File: config.mk
export PLATFORM = asap7
export DESIGN_NAME = cpld_spi_responder
export DESIGN_NICKNAME = d
export VERILOG_FILES = /design/src/rtl/cpld_spi_pkg.sv /design/src/rtl/cpld_sync_edge.sv /design/src/rtl/cpld_spi_responder.sv
export SDC_FILE = /design/constraint.sdc
export NUM_CORES = 1
export LEC_CHECK = 0
export BUFFER_PORTS_ARGS = -buffer_cell BUFx2_ASAP7_75t_R
export CAP_MARGIN = 20
export CORE_MARGIN = 1
export CORE_UTILIZATION = 45
export CORNER = TC
export CTS_BUF_LIST = BUFx4_ASAP7_75t_R
export DETAILED_ROUTE_END_ITERATION = 10
export PLACE_DENSITY = 0.76
export SETUP_SLACK_MARGIN = 10.0
export SLEW_MARGIN = 20
export SYNTH_ARGS = -nofsm -noshare
export SYNTH_HDL_FRONTEND = slang
export SYNTH_HIERARCHICAL = 1
export SYNTH_MINIMUM_KEEP_SIZE = 0
export SYNTH_SLANG_ARGS = --single-unit
File: constraint.sdc
# times in ps, capacitances in fF
create_clock -name sysclk -period 311 [get_ports sysclk]
set_input_delay 77.75 -clock sysclk [delete_from_list [all_inputs] [get_ports sysclk]]
set_output_delay 77.75 -clock sysclk [all_outputs]
set_load 3 [all_outputs]
File: src/rtl/cpld_spi_pkg.sv
// cpld_spi_pkg: frame layout, register map and FSM encoding shared by the SPI responder
package cpld_spi_pkg;
  localparam int FRAME_LEN = 16;
  localparam int CMD_LEN = 8;
  localparam int RNW_BIT = 15;
  localparam int SYNC_LATENCY = 3;
  localparam logic [6:0] ADDR_ID = 7'h00;
  localparam logic [6:0] ADDR_STATUS = 7'h01;
  localparam logic [6:0] ADDR_CTRL = 7'h02;
  localparam logic [6:0] ADDR_SCRATCH = 7'h03;
  typedef enum logic [1:0] {IDLE = 2'd0, CMD = 2'd1, DATA = 2'd2, OVER = 2'd3} state_t;
endpackage

File: src/rtl/cpld_sync_edge.sv
// cpld_sync_edge: two-flop synchronizer plus one history flop for edge detection
module cpld_sync_edge
  import cpld_spi_pkg::*;
#(
  parameter logic IDLE_VAL = 1'b0
) (
  input  logic clk,
  input  logic rst_n,
  input  logic d,
  output logic q,
  output logic rise,
  output logic fall
);
  logic [SYNC_LATENCY-1:0] sr;
  // shift the asynchronous input through the synchronizer and history stage
  always_ff @(posedge clk or negedge rst_n)
    if (!rst_n) sr <= {SYNC_LATENCY{IDLE_VAL}};
    else sr <= {sr[SYNC_LATENCY-2:0], d};
  assign q = sr[SYNC_LATENCY-2];
  assign rise = sr[SYNC_LATENCY-2] & ~sr[SYNC_LATENCY-1];
  assign fall = ~sr[SYNC_LATENCY-2] & sr[SYNC_LATENCY-1];
endmodule

File: src/rtl/cpld_spi_responder.sv
// cpld_spi_responder: SPI mode 0 register responder clocked from the CPLD oscillator
module cpld_spi_responder
  import cpld_spi_pkg::*;
#(
  parameter logic [7:0] ID_VALUE = 8'hA5,
  parameter int MIN_HALF_PERIOD = 4
) (
  input  logic       sysclk,
  input  logic       reset_INV,
  input  logic       spi_clk,
  input  logic       spi_mosi,
  input  logic       spi_cs_INV,
  output logic       spi_miso,
  input  logic [7:0] status_in,
  output logic [7:0] ctrl_out,
  output logic       wr_strobe,
  output logic [6:0] wr_addr,
  output logic [7:0] wr_data,
  output logic       busy
);
  // miso must settle SYNC_LATENCY cycles after a falling edge, before the next rising edge
  if (MIN_HALF_PERIOD < SYNC_LATENCY + 1) begin : g_half_period_check
    $error("MIN_HALF_PERIOD too short for the synchronizer latency");
  end
  logic cs_q, cs_rise, cs_fall, sclk_rise, sclk_fall, mosi_q;
  logic unused_sclk_q;
  logic [1:0] unused_mosi_edges;
  state_t state, state_d;
  logic [4:0] cnt;
  logic [15:0] shreg, sh_next;
  logic [7:0] rd_word, rd_sel, scratch;
  logic [6:0] rd_addr;
  logic shift, commit, start, last_cmd_bit;
  cpld_sync_edge #(.IDLE_VAL(1'b1)) u_cs (.clk(sysclk), .rst_n(reset_INV), .d(spi_cs_INV), .q(cs_q), .rise(cs_rise), .fall(cs_fall));
  cpld_sync_edge #(.IDLE_VAL(1'b0)) u_sclk (.clk(sysclk), .rst_n(reset_INV), .d(spi_clk), .q(unused_sclk_q), .rise(sclk_rise), .fall(sclk_fall));
  cpld_sync_edge #(.IDLE_VAL(1'b0)) u_mosi (.clk(sysclk), .rst_n(reset_INV), .d(spi_mosi), .q(mosi_q), .rise(unused_mosi_edges[1]), .fall(unused_mosi_edges[0]));
  assign busy = ~cs_q;
  assign sh_next = {shreg[14:0], mosi_q};
  assign rd_addr = sh_next[6:0];
  assign start = state == IDLE && cs_fall;
  assign shift = sclk_rise && !cs_rise && (state == CMD || state == DATA);
  assign last_cmd_bit = shift && state == CMD && cnt == 5'(CMD_LEN - 1);
  assign commit = cs_rise && cnt >= 5'(FRAME_LEN) && !shreg[RNW_BIT];
  assign rd_sel = rd_addr == ADDR_ID      ? ID_VALUE :
                  rd_addr == ADDR_STATUS  ? status_in :
                  rd_addr == ADDR_CTRL    ? ctrl_out :
                  rd_addr == ADDR_SCRATCH ? scratch : 8'h00;
  // frame state register
  always_ff @(posedge sysclk or negedge reset_INV)
    if (!reset_INV) state <= IDLE;
    else state <= state_d;
  // next state: a chip-select release wins over any simultaneous clock edge
  always_comb begin
    state_d = cs_rise ? IDLE :
              start ? CMD :
              last_cmd_bit ? DATA :
              (shift && state == DATA && cnt == 5'(FRAME_LEN - 1)) ? OVER : state;
  end
  // bit capture, read-word serialisation and write commit
  always_ff @(posedge sysclk or negedge reset_INV)
    if (!reset_INV) begin
      cnt <= '0;
      shreg <= '0;
      rd_word <= '0;
      spi_miso <= 1'b0;
      ctrl_out <= '0;
      scratch <= '0;
      wr_strobe <= 1'b0;
      wr_addr <= '0;
      wr_data <= '0;
    end else begin
      wr_strobe <= commit;
      if (commit) begin
        wr_addr <= shreg[14:8];
        wr_data <= shreg[7:0];
        if (shreg[14:8] == ADDR_CTRL) ctrl_out <= shreg[7:0];
        if (shreg[14:8] == ADDR_SCRATCH) scratch <= shreg[7:0];
      end
      if (start) begin
        cnt <= '0;
        shreg <= '0;
      end else if (shift) begin
        cnt <= cnt + 5'd1;
        shreg <= sh_next;
      end
      if (last_cmd_bit) rd_word <= rd_sel;
      if (state != DATA || cs_rise) spi_miso <= 1'b0;
      else if (sclk_fall) begin
        spi_miso <= rd_word[7];
        rd_word <= {rd_word[6:0], 1'b0};
      end
    end
endmodule
Yosys cells after proc, flatten, opt, wreduce, memory -nomap -nowiden
Index checks and enable logic that the tools add are counted.
{"block": "word_totals", "wordCells": 70, "in_bits": 13, "regBits": 72, "out_inout_bits": 26}
{"block": "op_classes", "magnitude_cmp": 1, "n_bitwise": 8, "eq_ne": 10, "n_addsub": 1, "muxes": 17, "reduce_logical": 20}
{"op": "$mux 8", "n": 7}
{"op": "$mux 16", "n": 2}
{"op": "$eq 7x2->1 const B", "n": 4}
{"op": "$mux 5", "n": 2}
{"op": "$logic_and 1x1->1", "n": 9}
{"op": "$mux 2", "n": 4}
{"op": "$eq 7x1->1 const B", "n": 1}
{"op": "$logic_not 7->1", "n": 1}
{"op": "$add 5x1->5 const B", "n": 1}
{"op": "$eq 5x3->1 const B", "n": 1}
{"op": "$eq 5x4->1 const B", "n": 1}
{"op": "$ge 5x5->1 const B", "n": 1}
{"op": "$and 1x1->1", "n": 4}
{"op": "$not 1->1", "n": 4}
{"op": "$reduce_and 2->1", "n": 2}
{"op": "$reduce_bool 2->1", "n": 2}
{"op": "$reduce_bool 4->1", "n": 1}
{"op": "$eq 2x1->1 const B", "n": 1}
{"op": "$eq 2x2->1 const B", "n": 1}
{"op": "$logic_not 1->1", "n": 2}
{"op": "$logic_not 2->1", "n": 1}
{"op": "$logic_or 1x1->1", "n": 2}
{"op": "$mux 1", "n": 2}
{"op": "$ne 2x2->1 const B", "n": 1}

Longest topological paths before layout
Gate-level depths: netlist of the first run.
{"block": "depth", "ltp_word": 11, "mapped_depth": 7}

Hierarchy
The synthesis of the first run kept the hierarchy.
{"mod": "cpld_spi_responder", "cells_each": 325, "area_per_inst_um2": 47.852, "n_inst": 1}
{"mod": "cpld_sync_edge", "cells_each": 8, "area_per_inst_um2": 1.545, "n_inst": 3}

Least setup slack after synthesis of the first run
No wires, ideal clock.
{"block": "synth_path", "path_type": "register to register", "from": "register state[1]", "to": "register cnt[0]", "stages_incl_launch_ff": 6, "t_arrival_ps": 235.8, "setup_ps": 18.8, "synth_period_minus_slack_ps": 254.6, "setup_slack_ps": 56.4, "n_path_buf": 1, "path_cell_list": "DFFASRHQNx1 -> XNOR2x1 -> OR3x1 -> BUFx3 -> XOR2x2 -> AND2x2"}
{"block": "synth_via", "elab_chain_len": 4}
{"item": "start, declared", "line": "cpld_spi_responder.sv:28", "text": "state_t state, state_d;"}
{"item": "start signal, assigned", "line": "cpld_spi_responder.sv:51", "text": "else state <= state_d;"}
{"item": "$eq 2x1->1 / $eq 2x2->1 (equally long branches)", "line": "cpld_spi_responder.sv:41", "text": "assign shift = sclk_rise && !cs_rise && (state == CMD || state == DATA);"}
{"item": "$logic_or 1x1->1", "line": "cpld_spi_responder.sv:41"}
{"item": "$logic_and 1x1->1", "line": "cpld_spi_responder.sv:41"}
{"item": "$reduce_bool 2->1 (no source line)"}
{"item": "end signal, assigned", "line": "cpld_spi_responder.sv:83", "text": "cnt <= cnt + 5'd1;"}
{"item": "end, declared", "line": "cpld_spi_responder.sv:29", "text": "logic [4:0] cnt;"}
Parallel ways exist; a longest one is shown, timed or not.
A chain may end at the register's enable or synchronous reset.

Worst setup path after layout of the first run
{"block": "layout_path", "from": "register state[1]", "to": "register state[0]"}
{"block": "layout_via", "elab_chain_len": 8}
{"item": "$eq 2x1->1 / $eq 2x2->1 (equally long branches)", "line": "cpld_spi_responder.sv:41, cpld_spi_responder.sv:42, cpld_spi_responder.sv:57"}
{"item": "$logic_or 1x1->1", "line": "cpld_spi_responder.sv:41"}
{"item": "$logic_and 1x1->1", "line": "cpld_spi_responder.sv:41"}
{"item": "$logic_and 1x1->1 (2 in a row)", "line": "cpld_spi_responder.sv:42", "text": "assign last_cmd_bit = shift && state == CMD && cnt == 5'(CMD_LEN - 1);"}
{"item": "$mux 2", "line": "cpld_spi_responder.sv:56", "text": "last_cmd_bit ? DATA :"}
{"item": "$mux 2", "line": "cpld_spi_responder.sv:55", "text": "start ? CMD :"}
{"item": "$mux 2", "line": "cpld_spi_responder.sv:54", "text": "state_d = cs_rise ? IDLE :"}
Parallel ways exist; a longest one is shown, timed or not.

==> run_results.csv, run 1 <==
group,metric,value,unit
timing,post-route-period-util,0.9120,
final_layout,utilization,0.5408,
yosys,synth_area_per_cell,0.1499,um2
timing,worst_slew_pin_slew,132.7,ps
clock_network,cts_sinks,72,
floorplanning,num_rows,39,
worst_setup_path,arrival,343,ps
worst_setup_path,regToRegStartpoint,"state[1]",
worst_setup_path,r2r_end,"state[0]",
clock_network,clkTransAtPathRegs,23,ps
min_path,min_from,"spi_mosi",
clock_network,htreeDepth,3,
min_path,hold_path_end,"u_mosi/sr[0]",
outcome,status,"finished, final reports clean",
floorplanning,fp.coreArea,112.6,um2
worst_setup_path,reg2reg_depth,4,
route,firstDrtPassIters,4,
final_layout,synthToLayoutAreaGrowth,17.37,%
route,drtIter0Drc,109,
clock_network,cts_tree,"done",
floorplanning,dieArea,162.2,um2
clock_network,ctsResizeCount,0,
global_routing,m2_usage,0.1659,
clock_network,max-clock-path-buffers,2,
global_routing,grt_pass1_vias,3113,
global_routing,grt-ovfl-total,0,
yosys,netlist_area,51.88,um2
route,wire_per_inst,1.634,um
global_routing,grt_pass1_wl,1.460,mm
final_layout,fin_cells,538,
timing,maxSlewViolCount,0,
power_and_ir_drop,clockPowerShare,0.339,
power_and_ir_drop,switching_share,0.3543,
final_layout,num-nets-final,468,
worst_setup_path,start_kind,"flip-flop",
yosys,yosysWarnings,35,
worst_setup_path,cpPeakStageDelay,84,ps
placement,io_buffers,38,
floorplanning,fp.dieH,12.74,um
final_layout,antenna_cells,0,
worst_setup_path,crit_slowest_cell,"DFFASRHQNx1",
power_and_ir_drop,peakVddDrop,2.510,mV
clock_network,insertion_delay,62,ps
power_and_ir_drop,powerDensity,7634,nW/um2
power_and_ir_drop,leakage,42.86,nW
timing,rsz0062_at_grt,"false",
worst_setup_path,cp_max_fo,11,
worst_setup_path,cp-end-kind,"flip-flop",
placement,post-place-cells,522,
route,vias,3422,
timing,fmax,3526,MHz
power_and_ir_drop,p_total,464.8,uW
timing,final_hold_viol_count,0,
global_routing,use_m3,0.1304,
floorplanning,ioPinCount,39,
route,ant_nets,0,
power_and_ir_drop,power.internal,300.1,uW
route,route.detailed.drc,0,
floorplanning,die_w,12.74,um
global_routing,grtUsagem4,0.02075,
clock_network,cts_root_buffer,"BUFx4",
timing,setup-tns-final,0,ps
power_and_ir_drop,comb_power_share,0.206,
clock_network,cts_setup_buffers,0,
timing,slew_headroom,0.5854,
power_and_ir_drop,p_switching,164.7,uW
worst_setup_path,critical_path_class,"flip-flop to flip-flop",
timing,final.setup_skew,4.962,ps
global_routing,top_usage_layer,"M2",
route,vias_per_cell,6.361,
global_routing,grt_max_degree,60,
global_routing,track_usage,0.06815,
min_path,hold_path_depth,1,
yosys,synth_cells,346,
worst_setup_path,path_cells,"INVx1, OR4x1, OR3x1, OA211x2",
route,wl,879,um
final_layout,seqCellArea,27.29,um2
job,max_cap_viol_count,0,
final_layout,drive_above_1_share,0.3043,
placement,gp_congestion,0.5518,
power_and_ir_drop,sequentialPowerShare,0.455,
clock_network,holdBufCountCts,0,
final_layout,fillers,575,
timing,post-route-min-period,283.6,ps
min_path,hold_class,"primary input to flip-flop",
worst_setup_path,worstPathRequired,370,ps
floorplanning,start_util,0.4608,
placement,dpl.hpwl,638.3,um
timing,setup_viol,0,
clock_network,cts_made_buffers,9,
worst_setup_path,r2r_slack,27,ps
final_layout,multiInputGateArea,19.97,um2
-- through the flow --
step	cell area [um2]	setup slack [ps]	hold slack, ps
final	60.89	27.36	13.91
after global routing	60.89	21.28	9.968
after CTS	60.89	30.57	13.46
after detailed placement	59.47	32.68	46.95
after global placement	59.47	36.78	46.67
after floorplan	54.85	56.44	46.63
-- routing by layer --
| layer | routed length [um] | vias up | part of all wire |
|---|---|---|---|
| M7 | 0 | - | 0 |
| M6 | 0 | 0 | 0 |
| M5 | 18 | 0 | 0.020 |
| M4 | 85 | 29 | 0.097 |
| M3 | 428 | 191 | 0.49 |
| M2 | 347 | 1899 | 0.39 |
| M1 | - | 1303 | - |
-- cells in the final DEF (no fill, tap or decap), types with 6 or more instances in the layout --
cell type	n
AND4x1	20
AOI21x1	17
BUFx2	38
BUFx3	9
BUFx4	11
DFFASRHQNx1	72
INVx1	61
NAND2x1	40
NOR2x1	6
OA211x2	28
OA21x2	22
TIEHIx1	72
-- how the worst max path moves through the flow --
stage,startpoint,end,slack [ps],cells past startpoint
after detailed placement,state[1],state[0],33,4
after floorplan,state[1],cnt[0],56,5
after global routing,state[1],state[0],21,4
after global placement,cnt[0],rd_word[2],37,4
final,state[1],state[0],27,4
after CTS,state[1],state[0],31,5
-- worst max-delay path, delay by kind of cell (launching register included) --
kind                   cells  cell delay [ps]
and+or+nand+nor            2              122
DFF                        1               84
AOI/OAI and AO/OA          1               42
buffers and inverters      1               31
-- sequential cells by signal (all words and copies together) (netlist names) --
name,flops
u_cs/sr,3
u_mosi/sr,2
wr_addr,7
ctrl_out,8
u_sclk/sr,3
rd_word,8
scratch,8
shreg,16
wr_data,8
cnt,5
wr_strobe,1
spi_miso,1
state,2
-- power by group through the flow --
stage               registers, mW  logic [mW]  clock network [mW]
floorplan                   0.216      0.0736                   0
global placement            0.216      0.0935                   0
detailed placement          0.217      0.0950                   0
CTS                         0.211      0.0954               0.160
global route                0.213       0.101               0.169
finish                      0.212      0.0956               0.158
-- layout make-up --
cell class,count,share of cell area
timing repair buffer,49,0.06322
clock buffer,11,0.01844
tap,78,0.03736
inverter,64,0.04813
sequential,72,0.4483
clock inverter,5,0.004789
tie,72,0.05172
multi-input combinational,187,0.3281
Power figures use the tool's default switching activity.
==> run 2: changes to the inputs <==
--- a/config.mk
+++ b/config.mk
@@ -17,6 +17,4 @@
 export SLEW_MARGIN = 20
 export SYNTH_ARGS = -nofsm -noshare
 export SYNTH_HDL_FRONTEND = slang
-export SYNTH_HIERARCHICAL = 1
-export SYNTH_MINIMUM_KEEP_SIZE = 0
 export SYNTH_SLANG_ARGS = --single-unit
==> run 2 against run 1 <==
  * Critical path depth increased by 1
  * Non-clock buffer count decreased by 3
  * Clock skew decreased by 1.1 ps
  * Clock power decreased by 3%
  * Flip-flop and latch count unchanged
  * Routed wire length increased by 2.4%
  * Die area decreased by 2.7%
  * Critical path type unchanged
  * Utilization increased by 0.14 points
  * Synthesized cell count decreased by 2.9%
  * Highest routed layer unchanged
==> run_results.csv, run 2 <==
group,metric,value,unit
timing,setup-tns-final,0,ps
worst_setup_path,reg2reg_depth,5,
floorplanning,start_util,0.4649,
worst_setup_path,cpPeakStageDelay,75,ps
placement,io_buffers,38,
route,wire_per_inst,1.714,um
worst_setup_path,regToRegStartpoint,"cnt[1]",
yosys,synth_compound_area_frac,0.2064,
final_layout,num-nets-final,458,
global_routing,grt_max_degree,36,
clock_network,clkTransAtPathRegs,22,ps
job,max_cap_viol_count,0,
timing,setup_viol,0,
yosys,yosysUniqueCellTypes,26,
worst_setup_path,path_depth,5,
final_layout,synthToLayoutAreaGrowth,16.63,%
route,vias,3363,
timing,final_hold_viol_count,0,
worst_setup_path,start_kind,"flip-flop",
worst_setup_path,cp-end-kind,"flip-flop",
min_path,hold_class,"primary input to flip-flop",
worst_setup_path,crit_slowest_cell,"AND5x1",
worst_setup_path,r2r_slack,25,ps
global_routing,grt-ovfl-total,0,
clock_network,cts_root_buffer,"BUFx4",
final_layout,top_register,"shreg",
power_and_ir_drop,clockPowerShare,0.336,
placement,dpl.hpwl,637.1,um
yosys,seq_area_frac_synth,0.5434,
route,ant_nets,0,
worst_setup_path,r2r_end,"rd_word[5]",
timing,rsz0062_at_grt,"false",
timing,post-route-period-util,0.9208,
power_and_ir_drop,sequentialPowerShare,0.443,
clock_network,max-clock-path-buffers,2,
global_routing,grt_pass1_vias,3013,
timing,slew_headroom,0.6197,
clock_network,insertion_delay,62,ps
clock_network,ctsResizeCount,0,
worst_setup_path,cp_max_fo,12,
yosys,yosys.area.top_type_share,0.5434,
timing,whs,14.82,ps
worst_setup_path,cp_num_buf_inv,0,
yosys,synth_comb_area_leader,"compound AO/OA/AOI/OAI gates",
worst_setup_path,critical-path-top-delay-family,"simple AND/OR/NAND/NOR gates",
final_layout,fillers,591,
power_and_ir_drop,p_switching,159.3,uW
route,route.detailed.drc,0,
route,vias_per_cell,6.406,
yosys,netlist_area,50.23,um2
power_and_ir_drop,comb_power_share,0.220,
worst_setup_path,critical_path_class,"flip-flop to flip-flop",
yosys,yosysTopAreaCell,"DFFASRHQNx1",
timing,post-route-min-period,286.4,ps
yosys,ys_ff_latch,72,
worst_setup_path,path_cells,"NOR3x1, AND2x2, AND5x1, NOR2x1, AO221x1",
route,drtIter0Drc,131,
yosys,ys_top_cells_by_count,"DFFASRHQNx1, INVx1, NAND2x1",
floorplanning,fp.dieH,12.56,um
yosys,synthFlopType,"DFFASRHQNx1",
power_and_ir_drop,switching_share,0.3497,
final_layout,largest_register_ff_count,16,
clock_network,cts_made_buffers,9,
power_and_ir_drop,power.internal,296.2,uW
clock_network,cts_tree,"done",
timing,worst_slew_pin_slew,121.7,ps
route,wl,900,um
floorplanning,die_w,12.56,um
global_routing,track_usage,0.07059,
global_routing,grt_pass1_wl,1.483,mm
timing,final.setup_skew,3.856,ps
yosys,synth-xor-area-share,0.009579,
outcome,status,"finished, final reports clean",
yosys,synth_area_leaders,"DFFASRHQNx1, OA21x2, NAND2x1",
floorplanning,num_rows,38,
final_layout,drive_above_1_share,0.3252,
route,firstDrtPassIters,4,
power_and_ir_drop,peakVddDrop,3.086,mV
yosys,synth_area_per_cell,0.1495,um2
yosys,synth_fa_ha_area_frac,0,
yosys,yosysMostFrequentCell,"DFFASRHQNx1",
worst_setup_path,endpoint,"rd_word[5]",
timing,fmax,3492,MHz
floorplanning,fp.coreArea,108.0,um2
clock_network,holdBufCountCts,0,
worst_setup_path,worstPathRequired,366,ps
clock_network,htreeDepth,3,
worst_setup_path,arrival,341,ps
floorplanning,dieArea,157.9,um2
clock_network,cts_setup_buffers,0,
yosys,yosysWarnings,1,
power_and_ir_drop,leakage,41.71,nW
worst_setup_path,cp-startpoint,"cnt[1]",
timing,maxSlewViolCount,0,
yosys,synthSimpleGateAreaFrac,0.1469,
floorplanning,ioPinCount,39,
clock_network,cts_sinks,72,
power_and_ir_drop,powerDensity,7776,nW/um2
yosys,async_flop_share,1.000,
final_layout,antenna_cells,0,
final_layout,mostFrequentLayoutCells,"DFFASRHQNx1, TIEHIx1, INVx1",
placement,gp_congestion,0.5104,
yosys,synth_cells,336,
run 2: how the worst min path moves through the flow:
stage	startpoint	endpoint	slack, ps	cells past startpoint
finish	spi_cs_INV	u_cs.sr[0]	15	1
global route	spi_cs_INV	u_cs.sr[0]	10	1
CTS	spi_cs_INV	u_cs.sr[0]	13	1
detailed placement	u_cs.sr[0]	u_cs.sr[1]	47	1
global placement	u_cs.sr[0]	u_cs.sr[1]	47	1
floorplan	u_cs.sr[0]	u_cs.sr[1]	47	1
run 2: kinds of logic after synthesis:
group	Yosys count
XOR/XNOR	3
other	1
AO/OA/AOI/OAI	97
buffers and inverters	83
AND/OR/NAND/NOR	80
flip-flops	72
run 2: power groups by stage:
stage,combinational (mW),sequential [mW],clock [mW]
2_1_floorplan,0.0824,0.206,0
3_3_place_gp,0.0991,0.207,0
3_5_place_dp,0.0994,0.207,0
4_1_cts,0.100,0.202,0.155
5_1_grt,0.107,0.203,0.163
6_report,0.100,0.202,0.153
run 2: layout make-up:
| class | count | area [um2] | area share |
|---|---|---|---|
| Clock buffer | 10 | 1.021 | 0.01742 |
| Clock inverter | 5 | 0.3062 | 0.005226 |
| Inverter | 64 | 2.843 | 0.04853 |
| Multi-Input combinational cell | 180 | 18.23 | 0.3111 |
| Sequential cell | 72 | 27.29 | 0.4659 |
| Tap cell | 76 | 2.216 | 0.03783 |
| Tie cell | 72 | 3.149 | 0.05376 |
| Timing Repair Buffer | 46 | 3.528 | 0.06023 |
run 2: layer usage:
metal  up-vias  global-route usage  wire [um]
M6           0                   0          0
M2        1894              0.1728        346
M4          27             0.01701         80
M1        1252                   -          -
M5           0             0.02239         21
M7           -                   0          0
M3         190              0.1354        452
run 2: per-stage QoR:
step,instances,power [mW],area (um2),setup WS (ps),utilization
6_report,525,0.4556,58.58,24.62,0.5422
5_1_grt,525,0.4727,58.58,13.94,0.5422
4_1_cts,525,0.4576,58.58,28.03,0.5422
3_5_place_dp,510,0.3068,57.26,29.18,0.5300
3_3_place_gp,510,0.3060,57.26,29.06,0.5300
2_1_floorplan,407,0.2882,53.33,42.94,-
